**config.mk**
```make
export PLATFORM = ihp-sg13g2
export DESIGN_NAME = jtdsp16_yaau
export DESIGN_NICKNAME = d
export VERILOG_FILES = /design/src/rtl/jtdsp16_pkg.sv /design/src/rtl/jtdsp16_yaau_ptr.sv /design/src/rtl/jtdsp16_yaau.sv
export SDC_FILE = /design/constraint.sdc
export NUM_CORES = 1
export LEC_CHECK = 0
export BUFFER_PORTS_ARGS = -buffer_cell sg13g2_buf_2
export CAP_MARGIN = 10
export CORE_MARGIN = 25
export CORE_UTILIZATION = 35
export DETAILED_ROUTE_END_ITERATION = 8
export MAX_ROUTING_LAYER = Metal4
export SYNTH_ARGS = -nofsm -noshare
export SYNTH_HDL_FRONTEND = slang
export SYNTH_SLANG_ARGS = --single-unit
```
**constraint.sdc**
```tcl
create_clock -name clk -period 3 [get_ports clk]
set_input_delay 0.6 -clock clk [delete_from_list [all_inputs] [get_ports clk]]
set_output_delay 0.6 -clock clk [all_outputs]
set_load 0.05 [all_outputs]
```
**src/rtl/jtdsp16_pkg.sv**
```systemverilog
// Shared definitions for the JTDSP16 Y-space address unit.
// Optional build macro: JTDSP16_YAAU_CIRC_EN (circular-buffer registers rb/re).
package jtdsp16_pkg;

    localparam int DEF_AW = 11;

    // Post-modify encodings carried in y_field[1:0]
    typedef enum logic [1:0] {
        MOD_NONE = 2'd0,
        MOD_INC  = 2'd1,
        MOD_DEC  = 2'd2,
        MOD_J    = 2'd3
    } mod_e;

    // Register codes used by r_sel for loads and readback
    typedef enum logic [2:0] {
        RSEL_R0  = 3'd0,
        RSEL_R1  = 3'd1,
        RSEL_R2  = 3'd2,
        RSEL_R3  = 3'd3,
        RSEL_RB  = 3'd4,
        RSEL_RE  = 3'd5,
        RSEL_J   = 3'd6,
        RSEL_RSV = 3'd7
    } rsel_e;

endpackage

```
**src/rtl/jtdsp16_yaau_ptr.sv**
```systemverilog
// One Y-space pointer register with post-modify and optional circular wrap.
// Optional build macro: JTDSP16_YAAU_CIRC_EN (wrap from re back to rb).
module jtdsp16_yaau_ptr
    import jtdsp16_pkg::*;
#(
    parameter int AW = DEF_AW
) (
    input  logic          rst,
    input  logic          clk,
    input  logic          cen,
    input  logic          mod_en,
    input  mod_e          mod,
    input  logic          load_en,
    input  logic [AW-1:0] load_val,
    input  logic [AW-1:0] j_low,
`ifdef JTDSP16_YAAU_CIRC_EN
    input  logic [AW-1:0] rb,
    input  logic [AW-1:0] re,
`endif
    output logic [AW-1:0] ptr
);

    logic [AW-1:0] ptr_reg;
    logic [AW-1:0] ptr_next;
    logic [AW-1:0] inc;
    logic [AW-1:0] sum;

    // Next pointer: an explicit load beats the post-modify of the same cycle
    always_comb begin
        inc = '0;
        case (mod)
            MOD_INC: inc = AW'(1);
            MOD_DEC: inc = '1;
            MOD_J:   inc = j_low;
            default: inc = '0;
        endcase
        sum = ptr_reg + inc;
`ifdef JTDSP16_YAAU_CIRC_EN
        // Only forward steps wrap; a zero re disables the buffer
        if ((mod == MOD_INC || mod == MOD_J) && re != '0 && ptr_reg == re)
            sum = rb;
`endif
        ptr_next = ptr_reg;
        if (load_en)
            ptr_next = load_val;
        else if (mod_en)
            ptr_next = sum;
    end

    // Pointer state, frozen while cen is low
    always_ff @(posedge clk) begin
        if (!rst)
            ptr_reg <= '0;
        else if (cen)
            ptr_reg <= ptr_next;
    end

    assign ptr = ptr_reg;

endmodule

```
**src/rtl/jtdsp16_yaau.sv**
```systemverilog
// JTDSP16 Y-space address arithmetic unit and data-RAM port.
// Optional build macro: JTDSP16_YAAU_CIRC_EN (rb/re registers and circular wrap).
module jtdsp16_yaau
    import jtdsp16_pkg::*;
#(
    parameter int AW = DEF_AW
) (
    input  logic          rst,
    input  logic          clk,
    input  logic          cen,
    input  logic          acc_en,
    input  logic [3:0]    y_field,
    input  logic          wr_en,
    input  logic [15:0]   wr_data,
    input  logic          r_load,
    input  logic [2:0]    r_sel,
    input  logic [15:0]   long_imm,
    input  logic [15:0]   ram_q,
    output logic [AW-1:0] ram_addr,
    output logic          ram_we,
    output logic [15:0]   ram_din,
    output logic [15:0]   ram_dout,
    output logic          ram_load,
    output logic [15:0]   reg_dout
);

    logic [3:0][AW-1:0] ptr_q;
    logic [15:0]        j_reg;
    logic               ram_load_reg;
`ifdef JTDSP16_YAAU_CIRC_EN
    logic [AW-1:0]      rb_reg;
    logic [AW-1:0]      re_reg;
`endif

    // Four pointers share j (and rb/re when present)
    generate
        for (genvar gi = 0; gi < 4; gi++) begin : g_ptr
            jtdsp16_yaau_ptr #(.AW(AW)) u_ptr (
                .rst      (rst),
                .clk      (clk),
                .cen      (cen),
                .mod_en   (acc_en && y_field[3:2] == 2'(gi)),
                .mod      (mod_e'(y_field[1:0])),
                .load_en  (r_load && r_sel == 3'(gi)),
                .load_val (long_imm[AW-1:0]),
                .j_low    (j_reg[AW-1:0]),
`ifdef JTDSP16_YAAU_CIRC_EN
                .rb       (rb_reg),
                .re       (re_reg),
`endif
                .ptr      (ptr_q[gi])
            );
        end
    endgenerate

    // Shared modifier registers and the read-valid flag
    always_ff @(posedge clk) begin
        if (!rst) begin
            j_reg        <= '0;
            ram_load_reg <= 1'b0;
`ifdef JTDSP16_YAAU_CIRC_EN
            rb_reg       <= '0;
            re_reg       <= '0;
`endif
        end else if (cen) begin
            ram_load_reg <= acc_en & ~wr_en;
            if (r_load && r_sel == RSEL_J)
                j_reg <= long_imm;
`ifdef JTDSP16_YAAU_CIRC_EN
            if (r_load && r_sel == RSEL_RB)
                rb_reg <= long_imm[AW-1:0];
            if (r_load && r_sel == RSEL_RE)
                re_reg <= long_imm[AW-1:0];
`endif
        end
    end

    // Register readback; pointers zero-extended, j already 16 bits wide
    always_comb begin
        reg_dout = '0;
        case (rsel_e'(r_sel))
            RSEL_R0, RSEL_R1, RSEL_R2, RSEL_R3:
                reg_dout[AW-1:0] = ptr_q[r_sel[1:0]];
`ifdef JTDSP16_YAAU_CIRC_EN
            RSEL_RB: reg_dout[AW-1:0] = rb_reg;
            RSEL_RE: reg_dout[AW-1:0] = re_reg;
`endif
            RSEL_J:  reg_dout = j_reg;
            default: reg_dout = '0;
        endcase
    end

    assign ram_addr = ptr_q[y_field[3:2]];
    assign ram_we   = acc_en & wr_en & cen;
    assign ram_din  = wr_data;
    assign ram_dout = ram_q;
    assign ram_load = ram_load_reg;

endmodule

```
==> impl_metrics.toml, run 1 <==
[yosys]
synth_simple_gate_area_frac = 0.2800
dominant_combinational_cell_family_by_area_after_synthesis = "simple AND/OR/NAND/NOR gates"
yosys_register_bits = 61
post_synth.cell_area_avg_um2 = 12.64
area_of_the_mapped_netlist_um2 = 12310
yosys-mux-area-fraction = 0.07989
yosysWarningCount = 1
synthesis.instances = 974
synth-compound-area-share = 0.2317
ys.flop_type = "sg13g2_dfrbpq_1"
yosys.area_share.xor_xnor = 0.02594
yosysSeqAreaShare = 0.2428
synth.distinct_cells = 43

[pwr]
p_int_mw = 2.078
comb_power_share = 0.137
power.net_switching_mw = 0.5866
power-per-cell-area_nw_per_um2 = 200.9
seq_power_share = 0.433
clockPowerShare = 0.429
swShare = 0.2200
power_leakage_nw = 1377
vdd_drop_max_mv = 4.500

[timing]
final_layout_setup_total_negative_slack_ns = 0
timing_worst_slew_pin_value_ns = 0.4913
finalSetupViolCount = 0
final.setup_skew_ns = 0.008935
grt_setup_unrepaired = "no"
fanout_violations = 1
final_max_slew_viols = 0
finalCritPeriodShare = 0.8225
worst_slew_margin_rel = 0.8041
achievable-frequency_mhz = 405.2
report.final.hold_viol_count = 0
fin_crit_ns = 2.468

[floorplan]
dieHeight_um = 237.6
die_width_um = 237.6
num_tap_cells = 0
fp.dieArea_um2 = 56430
initial_utilization = 0.3560
row_count = 49
ioPinCount = 122
fp.coreArea_um2 = 34580

[setup_path]
regToRegSetupSlack_ns = 0.81
timing.critical_path.fanout_max = 8
timing.critical_path.required_ns = 3.18
worstSetupEndpointType = "register"
crit-reg2reg-launch = "j_reg[1]"
timing_worst_setup_path_type = "input port to register"
cp-startpoint = "y_field[0]"
worstSetupStartpointType = "input port"
worst_ep_arrival_time_ns = 2.64

[grt]
grt_first_pass_wirelength_um = 47610
grt_antenna_before_repair = 0
number_of_global_route_vias_before_repair = 6864
groute.layer.metal4.usage = 0.001798
gr-usage-all-layers = 0.1031
maximum_number_of_pins_on_one_net_before_global_route_repair = 17
grt_use_metal2 = 0.1804
groute.layer.metal3.usage = 0.1219
busiest_layer = "Metal2"
grt_remaining_overflow = 0

[cells_and_area]
area.growth.synth_to_final_pct = 7.781
insertedDiodeCount = 0
mostFrequentLayoutCell = "sg13g2_o21ai_1"
layout_common_cells = "90 x sg13g2_o21ai_1, 89 x sg13g2_buf_1, 86 x sg13g2_a21oi_1"
final-instance-count-excl-fill = 1055
largest_reg_flops = 44
drive_gt1_frac = 0.09100
nets = 1115

[route]
via_count = 7082
routed_wirelength_um = 31260
post_drt_wl_per_cell_um = 29.63
metal4_wire_length_um = 1486
detail_route.drc_violations = 0
postRouteAntennaNets = 0
first_iter_violations = 442
vias_per_cell = 6.713
routedLengthmetal2_um = 15600
metal3_length_um = 14170
drt-pass1-iter-count = 4

[flow_run]
max_cap_violations = 0

[clocking]
clk_pin_slew_worst_paths_ns = 0.03
post_cts_hold_buffer_count = 0
htreeDepth = 4
cts_buffers = 17
tritoncts = "built"
cts_root_buf = "sg13g2_buf_8"
cts_resized = 0
postCtsSetupBuffers = 0
cts.path.max_buffers = 2
later_pin_clock_latency_in_the_skew_report_ns = 0.30
clock-sinks = 61

[hold_path]
hold_start = "ram_load"
min_path_type = "register to register"

[outcome]
outcome = "complete, but fails checks"
failing_checks = "fanout limit"

[placed_design]
place_congestion = 0.6310
detailed_place_hpwl_um = 24810
place.detailed.instances = 1035
numPortBuffers = 57
[power by group through the flow]
stage / Clock [mW] / Combinational, mW / Sequential [mW]
6_report: 1.14 / 0.367 / 1.16
5_1_grt: 1.20 / 0.400 / 1.16
4_1_cts: 1.16 / 0.361 / 1.15
3_5_place_dp: 0 / 0.359 / 1.16
3_3_place_gp: 0 / 0.356 / 1.16
2_1_floorplan: 0 / 0.342 / 1.15
[synth_stat cells (7+ instances only)]
library cell / count / area share
sg13g2_buf_8: 16 / 0.031
sg13g2_buf_2: 8 / 0.0059
sg13g2_nor4_1: 12 / 0.011
sg13g2_nor3_1: 28 / 0.021
sg13g2_nand2_1: 82 / 0.048
sg13g2_and3_1: 12 / 0.012
sg13g2_xnor2_1: 18 / 0.021
sg13g2_a22oi_1: 61 / 0.054
sg13g2_mux2_1: 8 / 0.012
sg13g2_buf_1: 116 / 0.068
sg13g2_dfrbpq_1: 61 / 0.24
sg13g2_nand3b_1: 19 / 0.020
sg13g2_mux4_1: 22 / 0.068
sg13g2_a21oi_1: 86 / 0.063
sg13g2_nor2b_1: 10 / 0.0074
sg13g2_nand3_1: 36 / 0.027
sg13g2_and2_1: 29 / 0.021
sg13g2_nor2_1: 76 / 0.045
sg13g2_o21ai_1: 90 / 0.066
sg13g2_nand4_1: 7 / 0.0062
sg13g2_inv_1: 51 / 0.023
sg13g2_a21o_1: 25 / 0.026
sg13g2_a221oi_1: 16 / 0.019
sg13g2_nand2b_1: 35 / 0.026
[worst paths after layout]
| path | endpoint | depth (start not counted) |
|---|---|---|
| max reg2reg | g_ptr[1].u_ptr.ptr[9] | 12 |
| max | g_ptr[1].u_ptr.ptr[10] | 14 |
| min | ram_load | 2 |
| min reg2reg | ram_load | 2 |
[through the flow]
stage | utilization | total power [mW] | cell area, µm² | setup slack [ns] | hold slack (ns)
6_report | 0.3837 | 2.666 | 13270 | 0.5324 | 0.2999
5_1_grt | 0.3837 | 2.754 | 13270 | 0.4005 | 0.3133
4_1_cts | 0.3837 | 2.677 | 13270 | 0.6261 | 0.3019
3_5_place_dp | 0.3616 | 1.524 | 12500 | 0.2995 | 0.2935
3_3_place_gp | 0.3616 | 1.521 | 12500 | 0.3720 | 0.2853
2_1_floorplan | - | 1.489 | 12750 | 0.7602 | 0.2822
[kinds of logic (layout without fill, tap and decap cells)]
logic type / Yosys count / in the layout
AOI/OAI and AO/OA: 281 / 281
xor gates and xnor gates: 22 / 22
buffers and inverters: 199 / 220
DFF: 61 / 61
muxes: 30 / 30
other: 1 / 61
and+or+nand+nor: 380 / 380
[final cells by class]
class	instances	area, µm²
Clock inverter	3	16.33
Fill cell	2291	21310
Tie cell	61	442.7
Clock buffer	17	749.3
Sequential cell	61	2988
Inverter	52	288.5
Timing Repair Buffer	148	1181
Multi-Input combinational cell	713	7604
[worst max-delay path, stage by stage]
cell	delay, ns
sg13g2_buf_2	0.08
sg13g2_buf_1	0.18
sg13g2_buf_1	0.16
sg13g2_a22oi_1	0.09
sg13g2_nand3b_1	0.18
sg13g2_and4_1	0.15
sg13g2_o21ai_1	0.11
sg13g2_a22oi_1	0.12
sg13g2_o21ai_1	0.30
sg13g2_a21o_1	0.25
sg13g2_o21ai_1	0.14
sg13g2_and3_1	0.11
sg13g2_o21ai_1	0.09
sg13g2_a21oi_1	0.08
[metal layers]
metal   up-vias  part of all wire
Metal1     3531                 -
Metal2     3287              0.50
Metal3      264              0.45
Metal4        0             0.048
Metal5        -                 0
No activity file was read; power rests on OpenSTA's default activity.
==> run 2: changes to the inputs <==
==> constraint.sdc (replaced) <==
create_clock -name clk -period 2.05 [get_ports clk]
set_input_delay 0.41 -clock clk [delete_from_list [all_inputs] [get_ports clk]]
set_output_delay 0.41 -clock clk [all_outputs]
set_load 0.05 [all_outputs]
==> run 2 against run 1 <==
Against the previous run:
- the run still ends with fanout limit unresolved
- hold slack got worse by 0.019 ns
- worst setup slack got worse by 0.50 ns
- clock skew decreased by 0.0025 ns
- register-to-register slack got worse by 0.77 ns
- first-iteration DRC count increased by 9.7%
- die area unchanged
- global-route usage increased by 0.65 points
- non-clock buffer count increased by 161
- critical path type is now register to register
- critical endpoint is now g_ptr[0].u_ptr.ptr[10]
- largest cell class unchanged
- highest routed layer unchanged
==> impl_metrics.toml, run 2 (synthesis gave the netlist of run 1 again) <==
[setup_path]
critical_path.slowest_cell = "sg13g2_nor4_2"
rr_endpoint = "g_ptr[0].u_ptr.ptr[10]"
timing.critical_path.fanout_max = 6
timing.critical_path.required_ns = 2.24
timing_worst_setup_path_type = "register to register"
critical_path.cell_chain = "nand2b_2 > buf_2 > a221oi_1 > or2_1 > nor4_2 > nor3_2 > a221oi_1 > nor4_2 > buf_1 > nand2_1 > nand2_1 > mux2_1 > a21oi_2"
regToRegSetupSlack_ns = 0.04
crit-reg2reg-launch = "j_reg[3]"
timing.critical_path.slowest_cell_delay_ns = 0.27
r2r_cells = 13
worst_ep_arrival_time_ns = 2.20
worstSetupStartpointType = "register"
worstSetupEndpointType = "register"

[grt]
grt_first_pass_wirelength_um = 50490
maximum_number_of_pins_on_one_net_before_global_route_repair = 17
grt_remaining_overflow = 0
grt_antenna_before_repair = 0
number_of_global_route_vias_before_repair = 7199
gr-usage-all-layers = 0.1096

[cells_and_area]
area.growth.synth_to_final_pct = 19.28
drive_gt1_frac = 0.1201
postLayoutCellArea_um2 = 14690
final-instance-count-excl-fill = 1216
multi_input_area_um2 = 7640
largest_reg_flops = 44
layout_common_cells = "212 x sg13g2_buf_1, 90 x sg13g2_o21ai_1, 86 x sg13g2_buf_2"
mostFrequentLayoutCell = "sg13g2_buf_1"
register_area_um2 = 2996
nets = 1276
filler_cell_count = 2232
insertedDiodeCount = 0
final_core_util = 0.4246

[outcome]
outcome = "complete, but fails checks"
failing_checks = "fanout limit"

[floorplan]
ioPinCount = 122
row_count = 49
die_width_um = 237.6
initial_utilization = 0.3560
fp.coreArea_um2 = 34580
num_tap_cells = 0
dieHeight_um = 237.6
fp.dieArea_um2 = 56430

[route]
detail_route.drc_violations = 0
via_count = 7670
drt-pass1-iter-count = 4
vias_per_cell = 6.308
post_drt_wl_per_cell_um = 27.88
first_iter_violations = 485
routedLengthmetal2_um = 16390
maxUsedRoutingLayer = "Metal4"
postRouteAntennaNets = 0
metal4_wire_length_um = 2523
routed_wirelength_um = 33900
metal3_length_um = 14990

[timing]
finalCritPeriodShare = 0.9820
report.final.hold_viol_count = 0
worst_slew_margin_rel = 0.8765
final.setup_skew_ns = 0.006477
final_layout_setup_total_negative_slack_ns = 0
final_max_slew_viols = 0
fanout_violations = 1
timing_worst_slew_pin_value_ns = 0.3098
postLayoutSetupSlackWorst_ns = 0.03684
fin_crit_ns = 2.013
achievable-frequency_mhz = 496.7
finalSetupViolCount = 0
grt_setup_unrepaired = "yes"
final.hold.worst_slack_ns = 0.2807

[clocking]
cts_root_buf = "sg13g2_buf_8"
post_cts_hold_buffer_count = 0
cts_buffers = 17
htreeDepth = 4
tritoncts = "built"
clk_pin_slew_worst_paths_ns = 0.03
later_pin_clock_latency_in_the_skew_report_ns = 0.31
cts.path.max_buffers = 2
clock-sinks = 61

[placed_design]
place.detailed.instances = 1158
place_congestion = 0.6372
detailed_place_hpwl_um = 26850
numPortBuffers = 57
place_ws_ns = -0.2714
dpl-instance-area_um2 = 13540

[hold_path]
min_path_type = "input port to register"
hold_start = "long_imm[14]"
hold-path-endpoint = "j_reg[14]"
min_delay_path_depth = 3

[pwr]
power-per-cell-area_nw_per_um2 = 270.3
vdd_drop_max_mv = 8.885
totalPowerFinal_mw = 3.970
power_leakage_nw = 1303

[flow_run]
max_cap_violations = 0
run 2: worst max path at each step:
| stage | start | to | slack, ns | depth (start not counted) |
|---|---|---|---|---|
| after CTS | j_reg[1] | g_ptr[1].u_ptr.ptr[9] | 0.03 | 12 |
| after global placement | y_field[0] | g_ptr[0].u_ptr.ptr[8] | -0.20 | 14 |
| final | j_reg[3] | g_ptr[0].u_ptr.ptr[10] | 0.04 | 13 |
| after detailed placement | y_field[0] | g_ptr[1].u_ptr.ptr[9] | -0.27 | 13 |
| after floorplan | y_field[0] | g_ptr[0].u_ptr.ptr[10] | 0.02 | 14 |
| after global routing | j_reg[3] | g_ptr[0].u_ptr.ptr[10] | -0.05 | 12 |
run 2: repair_timing:
action / in CTS / in global routing
setup buffers: 0 / 38
resized for setup: 0 / 25
setup endpoints to repair: 0 / 17
run 2: power breakdown:
| part | switching, mW | internal (mW) |
|---|---|---|
| registers | 0.0320 | 1.66 |
| clock network | 0.500 | 1.17 |
| logic | 0.347 | 0.260 |
| total | 0.879 | 3.09 |
run 2: routing by layer:
metal	global-route usage	up-vias
Metal5	-	-
Metal4	0.004378	0
Metal3	0.1262	368
Metal2	0.1935	3437
Metal1	-	3865
run 2: area by class of cell:
type / instances / share of cell area
tie cells: 61 / 0.03015
clock buffers: 17 / 0.05103
multi-input cells: 713 / 0.5203
inverters: 52 / 0.01977
flip-flops and latches: 61 / 0.2040
clock inverters: 3 / 0.001112
repair buffers: 309 / 0.1737
run 2: worst max-delay path: cells and delay by family (launching register included):
kind | cells | cell delay (ns)
AO/OA/AOI/OAI | 3 | 0.34
flip-flops | 1 | 0.19
buffers and inverters | 2 | 0.26
AND/OR/NAND/NOR | 7 | 0.93
multiplexers | 1 | 0.17
==> run 3: changes to the inputs <==
==> constraint.sdc (replaced) <==
create_clock -name clk -period 2.05 [get_ports clk]
set_input_delay 0.41 -clock clk [delete_from_list [all_inputs] [get_ports clk]]
set_output_delay 0.41 -clock clk [all_outputs]
set_load 0.02 [all_outputs]
==> run 3 against run 2 <==
Against the previous run:
- the run still ends with fanout limit unresolved
- sequential share of layout area decreased by 0.060 points
- clock power about the same
- clock skew increased by 0.0012 ns
- combinational power decreased by 2%
- critical path depth increased by 1
- non-clock buffer count decreased by 2
- register-to-register slack about the same
- global-route usage decreased by 0.084 points
- sequential cell count unchanged
- cell area increased by 0.30%
- die area unchanged
==> impl_metrics.toml, run 3 (synthesis gave the netlist of run 1 again) <==
[outcome]
outcome = "complete, but fails checks"
failing_checks = "fanout limit"

[placed_design]
detailed_place_hpwl_um = 26810
numPortBuffers = 57
place_ws_ns = -0.2098
place_congestion = 0.6181
place.detailed.instances = 1158

[floorplan]
num_tap_cells = 0
fp.dieArea_um2 = 56430
dieHeight_um = 237.6
row_count = 49
fp.coreArea_um2 = 34580
initial_utilization = 0.3560
die_width_um = 237.6
ioPinCount = 122

[grt]
maximum_number_of_pins_on_one_net_before_global_route_repair = 17
gr-usage-all-layers = 0.1087
grt_first_pass_wirelength_um = 50120
number_of_global_route_vias_before_repair = 7242
grt_antenna_before_repair = 0
grt_remaining_overflow = 0

[timing]
grt_setup_unrepaired = "yes"
postLayoutSetupSlackWorst_ns = 0.04507
timing_worst_slew_pin_value_ns = 0.3576
finalSetupViolCount = 0
final.setup_skew_ns = 0.007636
fin_crit_ns = 2.005
report.final.hold_viol_count = 0
worst_slew_margin_rel = 0.8574
final.hold.worst_slack_ns = 0.2828
final_max_slew_viols = 0
finalCritPeriodShare = 0.9780
final_layout_setup_total_negative_slack_ns = 0
fanout_violations = 1
achievable-frequency_mhz = 498.8

[cells_and_area]
multi_input_area_um2 = 7637
layout_common_cells = "208 x sg13g2_buf_1, 90 x sg13g2_o21ai_1, 84 x sg13g2_a21oi_1, 84 x sg13g2_buf_2, 81 x sg13g2_nand2_1"
register_area_um2 = 2996
filler_cell_count = 2188
insertedDiodeCount = 0
area.growth.synth_to_final_pct = 19.63
final-instance-count-excl-fill = 1214
mostFrequentLayoutCell = "sg13g2_buf_1"
nets = 1274
largest_reg_flops = 44
drive_gt1_frac = 0.1211

[route]
post_drt_wl_per_cell_um = 27.54
drt-pass1-iter-count = 4
detail_route.drc_violations = 0
postRouteAntennaNets = 0
first_iter_violations = 542
via_count = 7729
routed_wirelength_um = 33430
vias_per_cell = 6.367

[setup_path]
timing_worst_setup_path_type = "register to register"
crit-reg2reg-launch = "j_reg[2]"
cp-startpoint = "j_reg[2]"
worstSetupEndpointType = "register"
regToRegSetupSlack_ns = 0.05
worstSetupStartpointType = "register"
timing.critical_path.fanout_max = 5
timing.critical_path.required_ns = 2.22
worst_ep_arrival_time_ns = 2.18

[clocking]
htreeDepth = 4
clk_pin_slew_worst_paths_ns = 0.03
later_pin_clock_latency_in_the_skew_report_ns = 0.30
cts_buffers = 17
clock-sinks = 61
post_cts_hold_buffer_count = 0
cts.path.max_buffers = 2
cts_root_buf = "sg13g2_buf_8"
tritoncts = "built"

[flow_run]
max_cap_violations = 0

[pwr]
totalPowerFinal_mw = 3.925
power-per-cell-area_nw_per_um2 = 266.5
power_leakage_nw = 1312
vdd_drop_max_mv = 12.38

[hold_path]
hold_start = "long_imm[14]"
min_path_type = "input port to register"
==> run 3: metrics by stage <==
step	instance area (µm²)	util
floorplan	12750	-
finish	14730	0.4259
CTS	14340	0.4147
global route	14730	0.4259
detailed placement	13580	0.3925
global placement	13580	0.3925
==> run 3: timing repair <==
item	in CTS	in global routing
gates resized for setup	0	24
setup endpoints to repair	0	15
setup buffers	0	38
==> run 3: area by class of cell <==
class / instances / area share
multi-input cells: 713 / 0.5185
tie cells: 61 / 0.03006
inverters: 52 / 0.01971
flip-flops and latches: 61 / 0.2034
clock inverters: 3 / 0.001109
clock buffers: 17 / 0.05087
repair buffers: 307 / 0.1764
==> run 3: worst paths after layout <==
check / endpoint / cells past startpoint
max: g_ptr[1].u_ptr.ptr[10] / 14
max reg2reg: g_ptr[1].u_ptr.ptr[10] / 14
min: j_reg[14] / 3
min reg2reg: ram_load / 2
==> run 3: report_power, final <==
group / switching [mW] / internal (mW)
Sequential: 0.0319 / 1.66
Clock: 0.468 / 1.17
Combinational: 0.331 / 0.264
==> run 3: worst max-delay path: stages, from the launching register on <==
cell	delay [ns]
sg13g2_dfrbpq_2	0.19
sg13g2_nand2b_2	0.16
sg13g2_buf_2	0.11
sg13g2_buf_2	0.07
sg13g2_a221oi_1	0.16
sg13g2_or2_2	0.13
sg13g2_nor4_1	0.06
sg13g2_nor3_2	0.12
sg13g2_o21ai_1	0.11
sg13g2_a21o_1	0.18
sg13g2_o21ai_1	0.18
sg13g2_buf_1	0.13
sg13g2_and3_1	0.12
sg13g2_o21ai_1	0.07
sg13g2_a21oi_1	0.08
==> run 3: metal layers <==
metal | vias up | global-route usage | routed length [µm]
Metal1 | 3858 | - | -
Metal2 | 3557 | 0.1874 | 16100
Metal3 | 314 | 0.1279 | 15080
Metal4 | 0 | 0.005551 | 2256
Metal5 | - | - | 0
